===== config.mk =====
export PLATFORM = asap7
export DESIGN_NAME = frequency_meter
export DESIGN_NICKNAME = d
export VERILOG_FILES = /design/src/rtl/frequency_meter.sv
export SDC_FILE = /design/constraint.sdc
export NUM_CORES = 1
export LEC_CHECK = 0
export ABC_CLOCK_PERIOD_IN_PS = 230
export BUFFER_PORTS_ARGS = -buffer_cell BUFx2_ASAP7_75t_R
export CELL_PAD_IN_SITES_DETAIL_PLACEMENT = 1
export CELL_PAD_IN_SITES_GLOBAL_PLACEMENT = 2
export CORE_MARGIN = 1
export CORE_UTILIZATION = 40
export CORNER = BC
export CTS_CLUSTER_DIAMETER = 20
export DETAILED_ROUTE_END_ITERATION = 7
export GPL_TIMING_DRIVEN = 0
export PLACE_DENSITY = 0.8
export SKIP_LAST_GASP = 1
export SLEW_MARGIN = 20
export SYNTH_ARGS = -nofsm -noshare
export SYNTH_HDL_FRONTEND = slang
export SYNTH_SLANG_ARGS = --single-unit

===== constraint.sdc =====
# times in ps, capacitances in fF
create_clock -name clk -period 230 [get_ports clk]
set_input_delay 0 -clock clk [delete_from_list [all_inputs] [get_ports clk]]
set_output_delay 0 -clock clk [all_outputs]
set_load 5 [all_outputs]

===== src/rtl/frequency_meter.sv =====
// -----------------------------------------------------------------------------
// frequency_meter
//
// Gated edge counter. Counts synchronized rising edges of sig_in over a fixed
// window of 2**G system clocks and publishes the total with a one-cycle strobe.
// Windows run back-to-back with no dead cycle while enable stays high, so
// feeding it the output of an N-bit phase-accumulator DCO with G = N reads the
// DCO increment straight out of count.
//
// Parameters
//   G        window exponent, window length = 2**G clk cycles
//   W        width of count (default G+1, which never saturates for inputs
//            at or below clk/2)
//
// Ports
//   clk      system clock, all state updates on the rising edge
//   reset    asynchronous active-high reset, clears everything immediately
//   enable   level; high runs back-to-back windows, low stops/aborts
//   sig_in   asynchronous signal being measured
//   count    rising-edge count of the last completed window
//   valid    one-cycle pulse when count/overflow have just been updated
//   busy     high while a window is in progress
//   overflow last completed window saturated count
// -----------------------------------------------------------------------------
module frequency_meter #(
    parameter int G = 5,
    parameter int W = G + 1
) (
    input  logic         clk,
    input  logic         reset,
    input  logic         enable,
    input  logic         sig_in,
    output logic [W-1:0] count,
    output logic         valid,
    output logic         busy,
    output logic         overflow
);

    localparam logic [G-1:0] GATE_LAST = '1;
    localparam logic [W-1:0] EDGE_MAX  = '1;

    typedef enum logic {
        IDLE,
        GATE
    } state_t;

    state_t         state;
    logic           s1;
    logic           s2;
    logic           s3;
    logic           rise;
    logic [G-1:0]   gate_cnt;
    logic [W-1:0]   edge_cnt;
    logic           sat;
    logic           edge_full;
    logic [W-1:0]   edge_next;
    logic           sat_now;

    // Two flops bring sig_in into the clk domain; the third flop holds the
    // previous synchronized value so a 0->1 step can be seen. These run in
    // every state so the edge history is already settled when a window opens.
    always_ff @(posedge clk or posedge reset) begin
        if (reset) begin
            s1 <= 1'b0;
            s2 <= 1'b0;
            s3 <= 1'b0;
        end else begin
            s1 <= sig_in;
            s2 <= s1;
            s3 <= s2;
        end
    end

    assign rise = s2 & ~s3;

    // Saturating next value of the edge counter. A rise that arrives while
    // the counter is already full is not lost silently: it raises sat_now,
    // which feeds the sticky overflow flag.
    always_comb begin
        edge_full = (edge_cnt == EDGE_MAX);
        edge_next = edge_cnt;
        sat_now   = 1'b0;
        if (rise) begin
            if (edge_full) begin
                sat_now = 1'b1;
            end else begin
                edge_next = edge_cnt + 1'b1;
            end
        end
    end

    assign busy = (state == GATE);

    // Window controller. On the final edge of a window the result is taken
    // from edge_next rather than edge_cnt, so a rise landing on that edge is
    // credited to the finishing window, while the working counters restart
    // at zero so a rise on the following edge goes to the new window. Dropping
    // enable at any edge, including the final one, abandons the window and
    // leaves the published result alone.
    always_ff @(posedge clk or posedge reset) begin
        if (reset) begin
            state    <= IDLE;
            gate_cnt <= '0;
            edge_cnt <= '0;
            sat      <= 1'b0;
            count    <= '0;
            overflow <= 1'b0;
            valid    <= 1'b0;
        end else begin
            valid <= 1'b0;
            case (state)
                IDLE: begin
                    if (enable) begin
                        state    <= GATE;
                        gate_cnt <= '0;
                        edge_cnt <= '0;
                        sat      <= 1'b0;
                    end
                end
                GATE: begin
                    if (!enable) begin
                        state <= IDLE;
                    end else begin
                        gate_cnt <= gate_cnt + 1'b1;
                        if (gate_cnt == GATE_LAST) begin
                            count    <= edge_next;
                            overflow <= sat | sat_now;
                            valid    <= 1'b1;
                            edge_cnt <= '0;
                            sat      <= 1'b0;
                        end else begin
                            edge_cnt <= edge_next;
                            sat      <= sat | sat_now;
                        end
                    end
                end
                default: begin
                    state <= IDLE;
                end
            endcase
        end
    end

endmodule


== Word level (Yosys, flattened, before mapping) ==
Index checks and enable logic that the tools add are counted.

* Output and inout port bits: 9
* Flip-flop bits (word level): 24

* Bitwise gates (word level): 4
* Mux-type cells: 19
* Eq/ne operators: 4
* Reduce and logical (&&, ||, !) cells: 2
* $add $sub $neg: 2

{| class="wikitable"
|+ Operator list
! cell !! count
|-
| 2-to-1 mux 6 bit || 5
|-
| one-hot mux 6 bit (2 select lines) || 1
|-
| 2-to-1 mux 5 bit || 2
|-
| one-hot mux 5 bit (2 select lines) || 1
|-
| 2-to-1 mux 1 bit || 9
|-
| adder 6 x 1 -> 6 bit, second input constant || 1
|-
| equality test 6 bit, second input constant || 1
|-
| adder 5 x 1 -> 5 bit, second input constant || 1
|-
| equality test 5 bit, second input constant || 1
|-
| != test 2 bit, second input constant || 2
|-
| AND reduction 3 bit || 1
|-
| NOT 1 bit || 2
|-
| one-hot mux 1 bit (2 select lines) || 1
|-
| AND reduction 2 bit || 1
|-
| AND 1 bit || 1
|-
| bitwise OR 1 bit || 1
|}

== Depth between registers and ports, before layout ==
Gate-level depths: netlist of run 1.

* Depth in word-level cells: 7
* Depth in mapped cells: 6
* Gate-level depth less buffers: 5

== Least setup slack after synthesis of run 1 ==
No wires, ideal clock.

* Path type: reg2reg
* Start point: register gate_cnt[1]
* End point: register count[2]
* Path slack: 53.3 ps
* Arrival: 161.9 ps
* Period minus slack after synthesis: 176.7 ps
* Cell stages (with the launch flop): 6
* Buffers on the path: 1
* Data required time: 215.3 ps
* Cell sequence: DFFASRHQNx1 OR5x1 OR3x1 BUFx6f NAND2x1 OA31x2

* Word-level cells in the longest chain between the ends: 2

{| class="wikitable"
|+ RTL lines
! element !! line !! text
|-
| start, declared || 52 || <nowiki>logic [G-1:0] gate_cnt;</nowiki>
|-
| start signal, assigned || 124 || <nowiki>gate_cnt <= gate_cnt + 1'b1;</nowiki>
|-
| equality test 5 bit || 125 || <nowiki>if (gate_cnt == GATE_LAST) begin</nowiki>
|-
| AND reduction 3 bit (no source line) || -- ||
|-
| end signal, assigned || 126 || <nowiki>count <= edge_next;</nowiki>
|-
| end, declared || 33 || <nowiki>output logic [W-1:0] count,</nowiki>
|}

No other way between the ends.
A chain may end at the register's enable or synchronous reset.

== Worst setup path after layout of run 1 ==
Same ends and word-level chain as after synthesis.

==> results.yml, run 1 <==
cts:
  clk_latency_ps: 36
  numCtsBuffers: 3
  htree_levels: 1
  clkSinkCount: 24
  clockBufferDepth: 2
  clkTransAtPathRegs_ps: 28
  cts-root-buf: "BUFx2"
  tritoncts: "built"
floorplanning:
  initial_core_util_pct: 41.5
  die_width_um: 8.68
  rows: 24
  die_h_um: 8.68
  die_area_um2: 75.4
  core_area_um2: 43.0
  ios: 13
critical_path:
  cp_cell_sequence: "OR5x1 -> OR3x1 -> BUFx6f -> NAND2x1 -> OA31x2"
  critPathArrivalTime_ps: 212
  cp_slowest_cell: "DFFASRHQNx1"
  critical_path_class: "reg -> reg"
  path_buf_inv: 1
  crit_path_max_incr_delay_ps: 57
  crit_path_start_kind: "register"
  endpoint_kind: "register"
  worstPathMaxFanout: 10
  worstPathRequired_ps: 255
  path_delay_family: "simple AND/OR/NAND/NOR gates"
sta:
  setup_viol: 0
  finalHoldViolCount: 0
  tightest_slew_ps: 150
  timing.final.crit_share_pct: 81.5
  finalMaxSlewViolations: 0
  setup_ws_ps: 42.6
  timing.fmax_ghz: 5.34
  tns_ps: 0
  clock_skew_ps: 3.48
  rsz0062_at_grt: "no"
  period_needed_ps: 187
  slew_headroom_pct: 53.0
worst_hold_path:
  hold_path.class: "in -> reg"
routing:
  vias_per_cell: 5.78
  drc: 0
  post_drt_wl_per_cell_um: 1.52
  wirelength_um: 319
  dr.pass1.iters: 2
  first_iter_violations: 28
  drt.antenna.violating_nets: 0
  num_vias: 1214
place:
  hpwlAfterDp_um: 231
  dp.cells: 199
  io_buffers: 12
  dpl_cell_area_um2: 21.1
  globalplace.congestion: 0.480
  pre_cts_slack_ps: 44.9
yosys:
  synth_area_per_cell_um2: 0.154
  synth_seq_cells: 24
  synth-main-ff-cell: "DFFASRHQNx1"
  ys_warn_count: 1
  synth_top_cell_by_area: "DFFASRHQNx1"
  syn_inst: 116
  async_reset_ff_share_pct: 100
  synth_area_leaders: "DFFASRHQNx1 51%, INVx1 5.1%, OA21x2 4.6%, AO21x1 4.4%, AOI22x1 3.3%"
  ys_seq_area_share_pct: 50.9
  netlist_area_um2: 17.9
  netlist.area_leader.share_pct: 50.9
  ys_types: 28
cells_and_area:
  design_area_um2: 21.9
  final_common_cell: "BUFx2"
  mostFrequentLayoutCells: "25 x BUFx2, 24 x DFFASRHQNx1, 24 x TIEHIx1, 21 x INVx1, 9 x AO21x1"
  n_antenna_cell: 0
  final_cells: 210
  drive_gt1_share_pct: 27.8
  final_core_util_pct: 51.0
  area_growth_pct: 22.9
  final_nets: 168
flow_run:
  drv_cap: 0
global_route:
  grt_max_degree: 25
  grt_usage_pct: 5.54
  grt_pass1_wl_um: 534
  overflow: 0
  first_global_vias: 1171
pwr:
  pwr_density_cell_nw_per_um2: 10400
  ir_drop_v: 0.00201
  p_leak_nw: 10.2
run_status:
  status: "finished, final reports clean"
Yosys cell counts (3+ instances only):
cell         instances
OAI22x1              3
AND4x1               4
OAI21x1              5
AOI22x1              4
AOI21x1              3
OR3x1                3
OR5x1                3
DFFASRHQNx1         24
AND3x1               3
NOR2x1               5
AO21x1               9
INVx1               21
OA21x2               8
XNOR2x2              3
kinds of logic after synthesis:
| kind of cell | Yosys count | synth area share, % |
|---|---|---|
| AO/OA/AOI/OAI | 36 | 23.6 |
| XOR/XNOR | 3 | 2.69 |
| buffers and inverters | 26 | 8.16 |
| flip-flops | 24 | 50.9 |
| other | 1 | 0.245 |
| AND/OR/NAND/NOR | 26 | 14.4 |
tightest hold or removal path, cell delays in order:
cell and delay, ps:
BUFx2 10, BUFx2 12, BUFx2 16, BUFx2 15
area by class of cell:
cell class | count | area, um2
tap | 48 | 1.40
buffer | 4 | 0.437
sequential | 24 | 9.10
inverter | 22 | 1.02
fill | 292 | 21.1
multi-input combinational | 65 | 7.26
clock buffer | 3 | 0.219
timing repair buffer | 20 | 1.46
tie | 24 | 1.05
repair_timing:
item	in CTS	in global routing
setup buffers	0	0
hold buffers	8	0
hold endpoints to repair	24	0
resized for setup	0	0
endpoints found under the setup margin	0	0
stage by stage:
step,total power [mW],hold slack [ps]
after detailed placement,0.166,1.17
after global routing,0.236,4.27
final,0.228,4.73
after floorplan,0.158,-9.97
after CTS,0.230,1.82
after global placement,0.165,1.16
where the power goes:
group,internal [mW],switching [mW],leakage (nW),total [mW]
logic,0.0157,0.0259,7.37,0.0416
registers,0.117,0.00690,2.68,0.124
clock network,0.0180,0.0447,0.130,0.0627
metal layers:
metal / wire length, um / GRT usage (%) / vias to the layer above
M7: 0 / 0 / -
M6: 0 / 0 / 0
M5: 3 / 1.47 / 0
M4: 24 / 1.84 / 5
M3: 170 / 11.8 / 51
M2: 121 / 11.8 / 695
M1: - / - / 463
sequential cells by signal, indices dropped and copies added (netlist names):
register	cells
busy	1
count	6
s2	1
overflow	1
valid	1
sat	1
s1	1
edge_cnt	6
gate_cnt	5
s3	1
worst paths after layout:
path,from,end,slack [ps],depth (start not counted)
max,gate_cnt[1]$_DFFE_PP0P_,count[2]$_DFFE_PP0P_,43,5
min,enable,busy$_DFF_PP0_,5,4
min in group asynchronous,reset,count[3]$_DFFE_PP0P_,10,3
max reg2reg,gate_cnt[1]$_DFFE_PP0P_,count[2]$_DFFE_PP0P_,43,5
max in group asynchronous,reset,s2$_DFF_PP0_,195,3
min reg2reg,s1$_DFF_PP0_,s2$_DFF_PP0_,32,1
No activity file was read; power rests on OpenSTA's default activity.
==> inputs of run 2 (changes only) <==
--- a/config.mk
+++ b/config.mk
@@ -5,7 +5,7 @@
 export SDC_FILE = /design/constraint.sdc
 export NUM_CORES = 1
 export LEC_CHECK = 0
-export ABC_CLOCK_PERIOD_IN_PS = 230
+export ABC_CLOCK_PERIOD_IN_PS = 180
 export BUFFER_PORTS_ARGS = -buffer_cell BUFx2_ASAP7_75t_R
 export CELL_PAD_IN_SITES_DETAIL_PLACEMENT = 1
 export CELL_PAD_IN_SITES_GLOBAL_PLACEMENT = 2
==> constraint.sdc (replaced) <==
# times in ps, capacitances in fF
create_clock -name clk -period 180 [get_ports clk]
set_input_delay 0 -clock clk [delete_from_list [all_inputs] [get_ports clk]]
set_output_delay 0 -clock clk [all_outputs]
set_load 5 [all_outputs]
==> results.yml, run 2 (synthesized netlist as in run 1, its figures left out) <==
pwr:
  power_frac_seq_pct: 52.1
  p_int_mw: 0.198
  total_power_mw: 0.299
  ir_drop_v: 0.00262
  power_frac_comb_pct: 21.0
  pwr_density_cell_nw_per_um2: 13100
  power.clock.fraction_pct: 26.9
  p_leak_nw: 11.5
  netSwitchingPower_mw: 0.101
  sw_frac_of_total_pct: 33.8
sta:
  clock_skew_ps: 3.31
  setup_ws_ps: 3.51
  tns_ps: 0
  finalMaxSlewViolations: 0
  timing.fmax_ghz: 5.67
  rsz0062_at_grt: "yes"
  period_needed_ps: 176
  slew_headroom_pct: 52.8
  tightest_slew_ps: 151
  finalHoldViolCount: 0
  setup_viol: 0
  timing.final.crit_share_pct: 98.0
routing:
  dr_wl_m4_um: 27
  highest_layer: "M5"
  drt.antenna.violating_nets: 0
  num_vias: 1263
  m3_length_um: 178
  first_iter_violations: 14
  wl_m2_um: 120
  drc: 0
  post_drt_wl_per_cell_um: 1.52
  vias_per_cell: 5.79
  wirelength_um: 331
  dr.pass1.iters: 2
place:
  globalplace.congestion: 0.480
  io_buffers: 12
  hpwlAfterDp_um: 231
  dpl_cell_area_um2: 21.1
  pre_cts_slack_ps: -5.15
  dp.cells: 199
cts:
  clkSinkCount: 24
  numCtsBuffers: 3
  clk_latency_ps: 36
  clkTransAtPathRegs_ps: 28
  clockBufferDepth: 2
  tritoncts: "built"
  cts-root-buf: "BUFx2"
  htree_levels: 1
cells_and_area:
  n_antenna_cell: 0
  drive_gt1_share_pct: 31.8
  final_nets: 176
  mostFrequentLayoutCells: "25 x BUFx2, 24 x DFFASRHQNx1, 24 x TIEHIx1, 21 x INVx1, 9 x AO21x1"
  final_common_cell: "BUFx2"
  multiInputGateArea_um2: 7.32
  final_cells: 218
  nFillCells: 298
  final-seq-area_um2: 9.10
  largest_registers: "count x6, edge_cnt x6, gate_cnt x5"
  area_growth_pct: 27.4
  design_area_um2: 22.8
critical_path:
  endpoint_kind: "register"
  critical_path_class: "reg -> reg"
  rr_worst_depth: 5
  worstPathMaxFanout: 7
  worstPathRequired_ps: 203
  crit_path_start_kind: "register"
  critPathArrivalTime_ps: 199
global_route:
  grt_usage_pct: 5.69
  first_global_vias: 1197
  grt_max_degree: 25
  overflow: 0
  grt_pass1_wl_um: 547
floorplanning:
  ios: 13
  initial_core_util_pct: 41.5
  core_area_um2: 43.0
  die_area_um2: 75.4
  rows: 24
  die_h_um: 8.68
  die_width_um: 8.68
flow_run:
  drv_cap: 0
worst_hold_path:
  hold_path.class: "in -> reg"
  min_path_cells: 4
run_status:
  status: "finished, final reports clean"
## run 2: path summary, 6_finish.rpt
path / start / endpoint / slack [ps]
setup / recovery: gate_cnt[2]$_DFFE_PP0P_ / count[2]$_DFFE_PP0P_ / 4
max in group asynchronous: reset / s2$_DFF_PP0_ / 145
min in group asynchronous: reset / count[3]$_DFFE_PP0P_ / 10
hold reg to reg: s1$_DFF_PP0_ / s2$_DFF_PP0_ / 32
setup reg to reg: gate_cnt[2]$_DFFE_PP0P_ / count[2]$_DFFE_PP0P_ / 4
hold / removal: enable / busy$_DFF_PP0_ / 4
## run 2: timing repair
item / CTS / global route
hold buffers: 8 / 0
gates cloned: 0 / 0
setup buffers: 6 / 2
gates resized for setup: 0 / 1
setup endpoints to repair: 8 / 3
pin swaps: 2 / 3
endpoints found under the hold margin: 24 / 0
## run 2: power groups by stage
stage | Sequential (mW) | Combinational [mW] | Clock (mW)
after detailed placement | 0.163 | 0.0490 | 0
after floorplan | 0.161 | 0.0411 | 0
after global routing | 0.156 | 0.0657 | 0.0867
after CTS | 0.156 | 0.0587 | 0.0834
after global placement | 0.163 | 0.0483 | 0
final | 0.156 | 0.0626 | 0.0805
## run 2: routing by layer
layer,global-route usage [%],vias to the layer above
M6,0,0
M7,0,-
M2,11.9,725
M4,1.94,8
M5,1.47,0
M1,-,479
M3,12.3,51
## run 2: through the flow
stage,utilization (%),hold slack [ps]
detailed placement,49.1,1.17
global placement,49.1,1.16
finish,52.9,4.38
CTS,52.3,1.82
floorplan,-,-9.97
global route,52.9,4.27
## run 2: final cells by class
class	instances	area share [%]
timing repair buffer	28	9.74
inverter	22	4.48
tie	24	4.61
clock buffer	3	0.961
multi-input combinational	65	32.2
sequential	24	40.0
tap	48	6.15
buffer	4	1.92
## run 2: worst max-delay path, stage by stage (launching register included)
cell         delay [ps]
DFFASRHQNx1          50
OR5x1                40
OR3x1                25
BUFx6f               17
NAND2x2               8
OA31x2               21
==> inputs of run 3 (changes only) <==
--- a/config.mk
+++ b/config.mk
@@ -12,6 +12,7 @@
 export CORE_MARGIN = 1
 export CORE_UTILIZATION = 40
 export CORNER = BC
+export CTS_BUF_LIST = BUFx16f_ASAP7_75t_R
 export CTS_CLUSTER_DIAMETER = 20
 export DETAILED_ROUTE_END_ITERATION = 7
 export GPL_TIMING_DRIVEN = 0
==> results.yml, run 3 (synthesized netlist as in run 1, its figures left out) <==
run_status:
  status: "finished, final reports clean"
routing:
  m3_length_um: 175
  post_drt_wl_per_cell_um: 1.52
  wl_m2_um: 118
  wirelength_um: 327
  dr_wl_m4_um: 27
  num_vias: 1240
  highest_layer: "M5"
  vias_per_cell: 5.77
  drt.antenna.violating_nets: 0
  first_iter_violations: 18
  drc: 0
  dr.pass1.iters: 2
cells_and_area:
  mostFrequentLayoutCells: "24 x DFFASRHQNx1, 24 x TIEHIx1, 21 x INVx1, 19 x BUFx2, 9 x AO21x1"
  largest_registers: "count x6, edge_cnt x6, gate_cnt x5"
  area_growth_pct: 30.0
  final_nets: 173
  n_antenna_cell: 0
  drive_gt1_share_pct: 30.5
floorplanning:
  die_width_um: 8.68
  core_area_um2: 43.0
  die_h_um: 8.68
  rows: 24
  initial_core_util_pct: 41.5
  die_area_um2: 75.4
  ios: 13
global_route:
  grt_usage_pct: 5.68
  grt_pass1_wl_um: 543
  first_global_vias: 1160
  grt_max_degree: 25
  overflow: 0
place:
  hpwlAfterDp_um: 231
  io_buffers: 12
  globalplace.congestion: 0.480
  pre_cts_slack_ps: -5.15
sta:
  setup_viol: 0
  tns_ps: 0
  tightest_slew_ps: 150
  timing.final.crit_share_pct: 99.0
  finalMaxSlewViolations: 0
  clock_skew_ps: 2.38
  period_needed_ps: 178
  finalHoldViolCount: 0
  rsz0062_at_grt: "yes"
  slew_headroom_pct: 53.0
  worst_hold_slack_ps: 0.453
  timing.fmax_ghz: 5.61
  setup_ws_ps: 1.72
cts:
  clockBufferDepth: 2
  tritoncts: "built"
  clkSinkCount: 24
  numCtsBuffers: 3
  cts-root-buf: "BUFx16f"
  clkTransAtPathRegs_ps: 10
  clk_latency_ps: 30
  htree_levels: 1
critical_path:
  cp_cell_sequence: "OR5x1 -> OR3x1 -> BUFx6f -> BUFx3 -> AOI22x1"
  worstPathMaxFanout: 8
  endpoint_kind: "register"
  critPathArrivalTime_ps: 193
  crit_path_start_kind: "register"
  critical_path_class: "reg -> reg"
  worstPathRequired_ps: 194
  cp_slowest_cell: "DFFASRHQNx1"
  crit_path_max_incr_delay_ps: 45
worst_hold_path:
  hold_path.class: "in -> reg"
pwr:
  ir_drop_v: 0.00541
  pwr_density_cell_nw_per_um2: 19100
  total_power_mw: 0.443
  p_leak_nw: 12.0
flow_run:
  drv_cap: 0
[run 3: cell types whose count changed in the layout (fill, tap and decap cells not counted)]
cell,delta
BUFx16f,+3
BUFx2,-6
BUFx3,+1
BUFx6f,-1
[run 3: path summary, 6_finish.rpt]
kind,start,to,slack (ps),cells past startpoint
hold reg to reg,s1$_DFF_PP0_,s2$_DFF_PP0_,32,1
setup reg to reg,gate_cnt[3]$_DFFE_PP0P_,count[4]$_DFFE_PP0P_,2,5
min in group asynchronous,reset,count[3]$_DFFE_PP0P_,9,2
setup / recovery,gate_cnt[3]$_DFFE_PP0P_,count[4]$_DFFE_PP0P_,2,5
hold / removal,enable,busy$_DFF_PP0_,0.5,3
max in group asynchronous,reset,s2$_DFF_PP0_,149,2
[run 3: timing repair]
item / 4_1_cts / 5_1_grt
resized for setup: 0 / 1
hold endpoints to repair: 2 / 0
setup buffers: 3 / 5
cloned: 0 / 0
endpoints found under the setup margin: 7 / 8
hold buffers: 5 / 0
pin swaps: 1 / 2
[run 3: cell type report]
cell class              instances  area, um2
plain buffers                   4      0.437
clock buffers                   3      0.962
fillers                       294       19.8
inverters                      22       1.02
multi-input cells              65       7.32
flip-flops and latches         24       9.10
well taps                      48       1.40
tie cells                      24       1.05
repair buffers                 25       1.94
[run 3: critical path, delay by kind of cell (launching register included)]
family	cells	cell delay (ps)
and+or+nand+nor	2	68
buffers and inverters	2	36
DFF	1	45
AOI/OAI and AO/OA	1	10
[run 3: power by group]
group	switching [mW]	total, mW	internal, mW
registers	0.00637	0.158	0.151
logic	0.0368	0.0612	0.0243
clock network	0.0714	0.224	0.152
[run 3: stage by stage]
step           instance area (um2)  util [%]  instances
2_1_floorplan                 18.9         -        139
3_3_place_gp                  21.1      49.1        199
3_5_place_dp                  21.1      49.1        199
4_1_cts                       22.7      52.8        210
5_1_grt                       23.2      54.0        215
6_report                      23.2      54.0        215
[run 3: routing by layer]
layer | GRT usage, % | up-vias
M1 | - | 473
M2 | 12.0 | 700
M3 | 12.1 | 59
M4 | 1.62 | 8
M5 | 1.81 | 0
M6 | 0 | 0
M7 | 0 | -
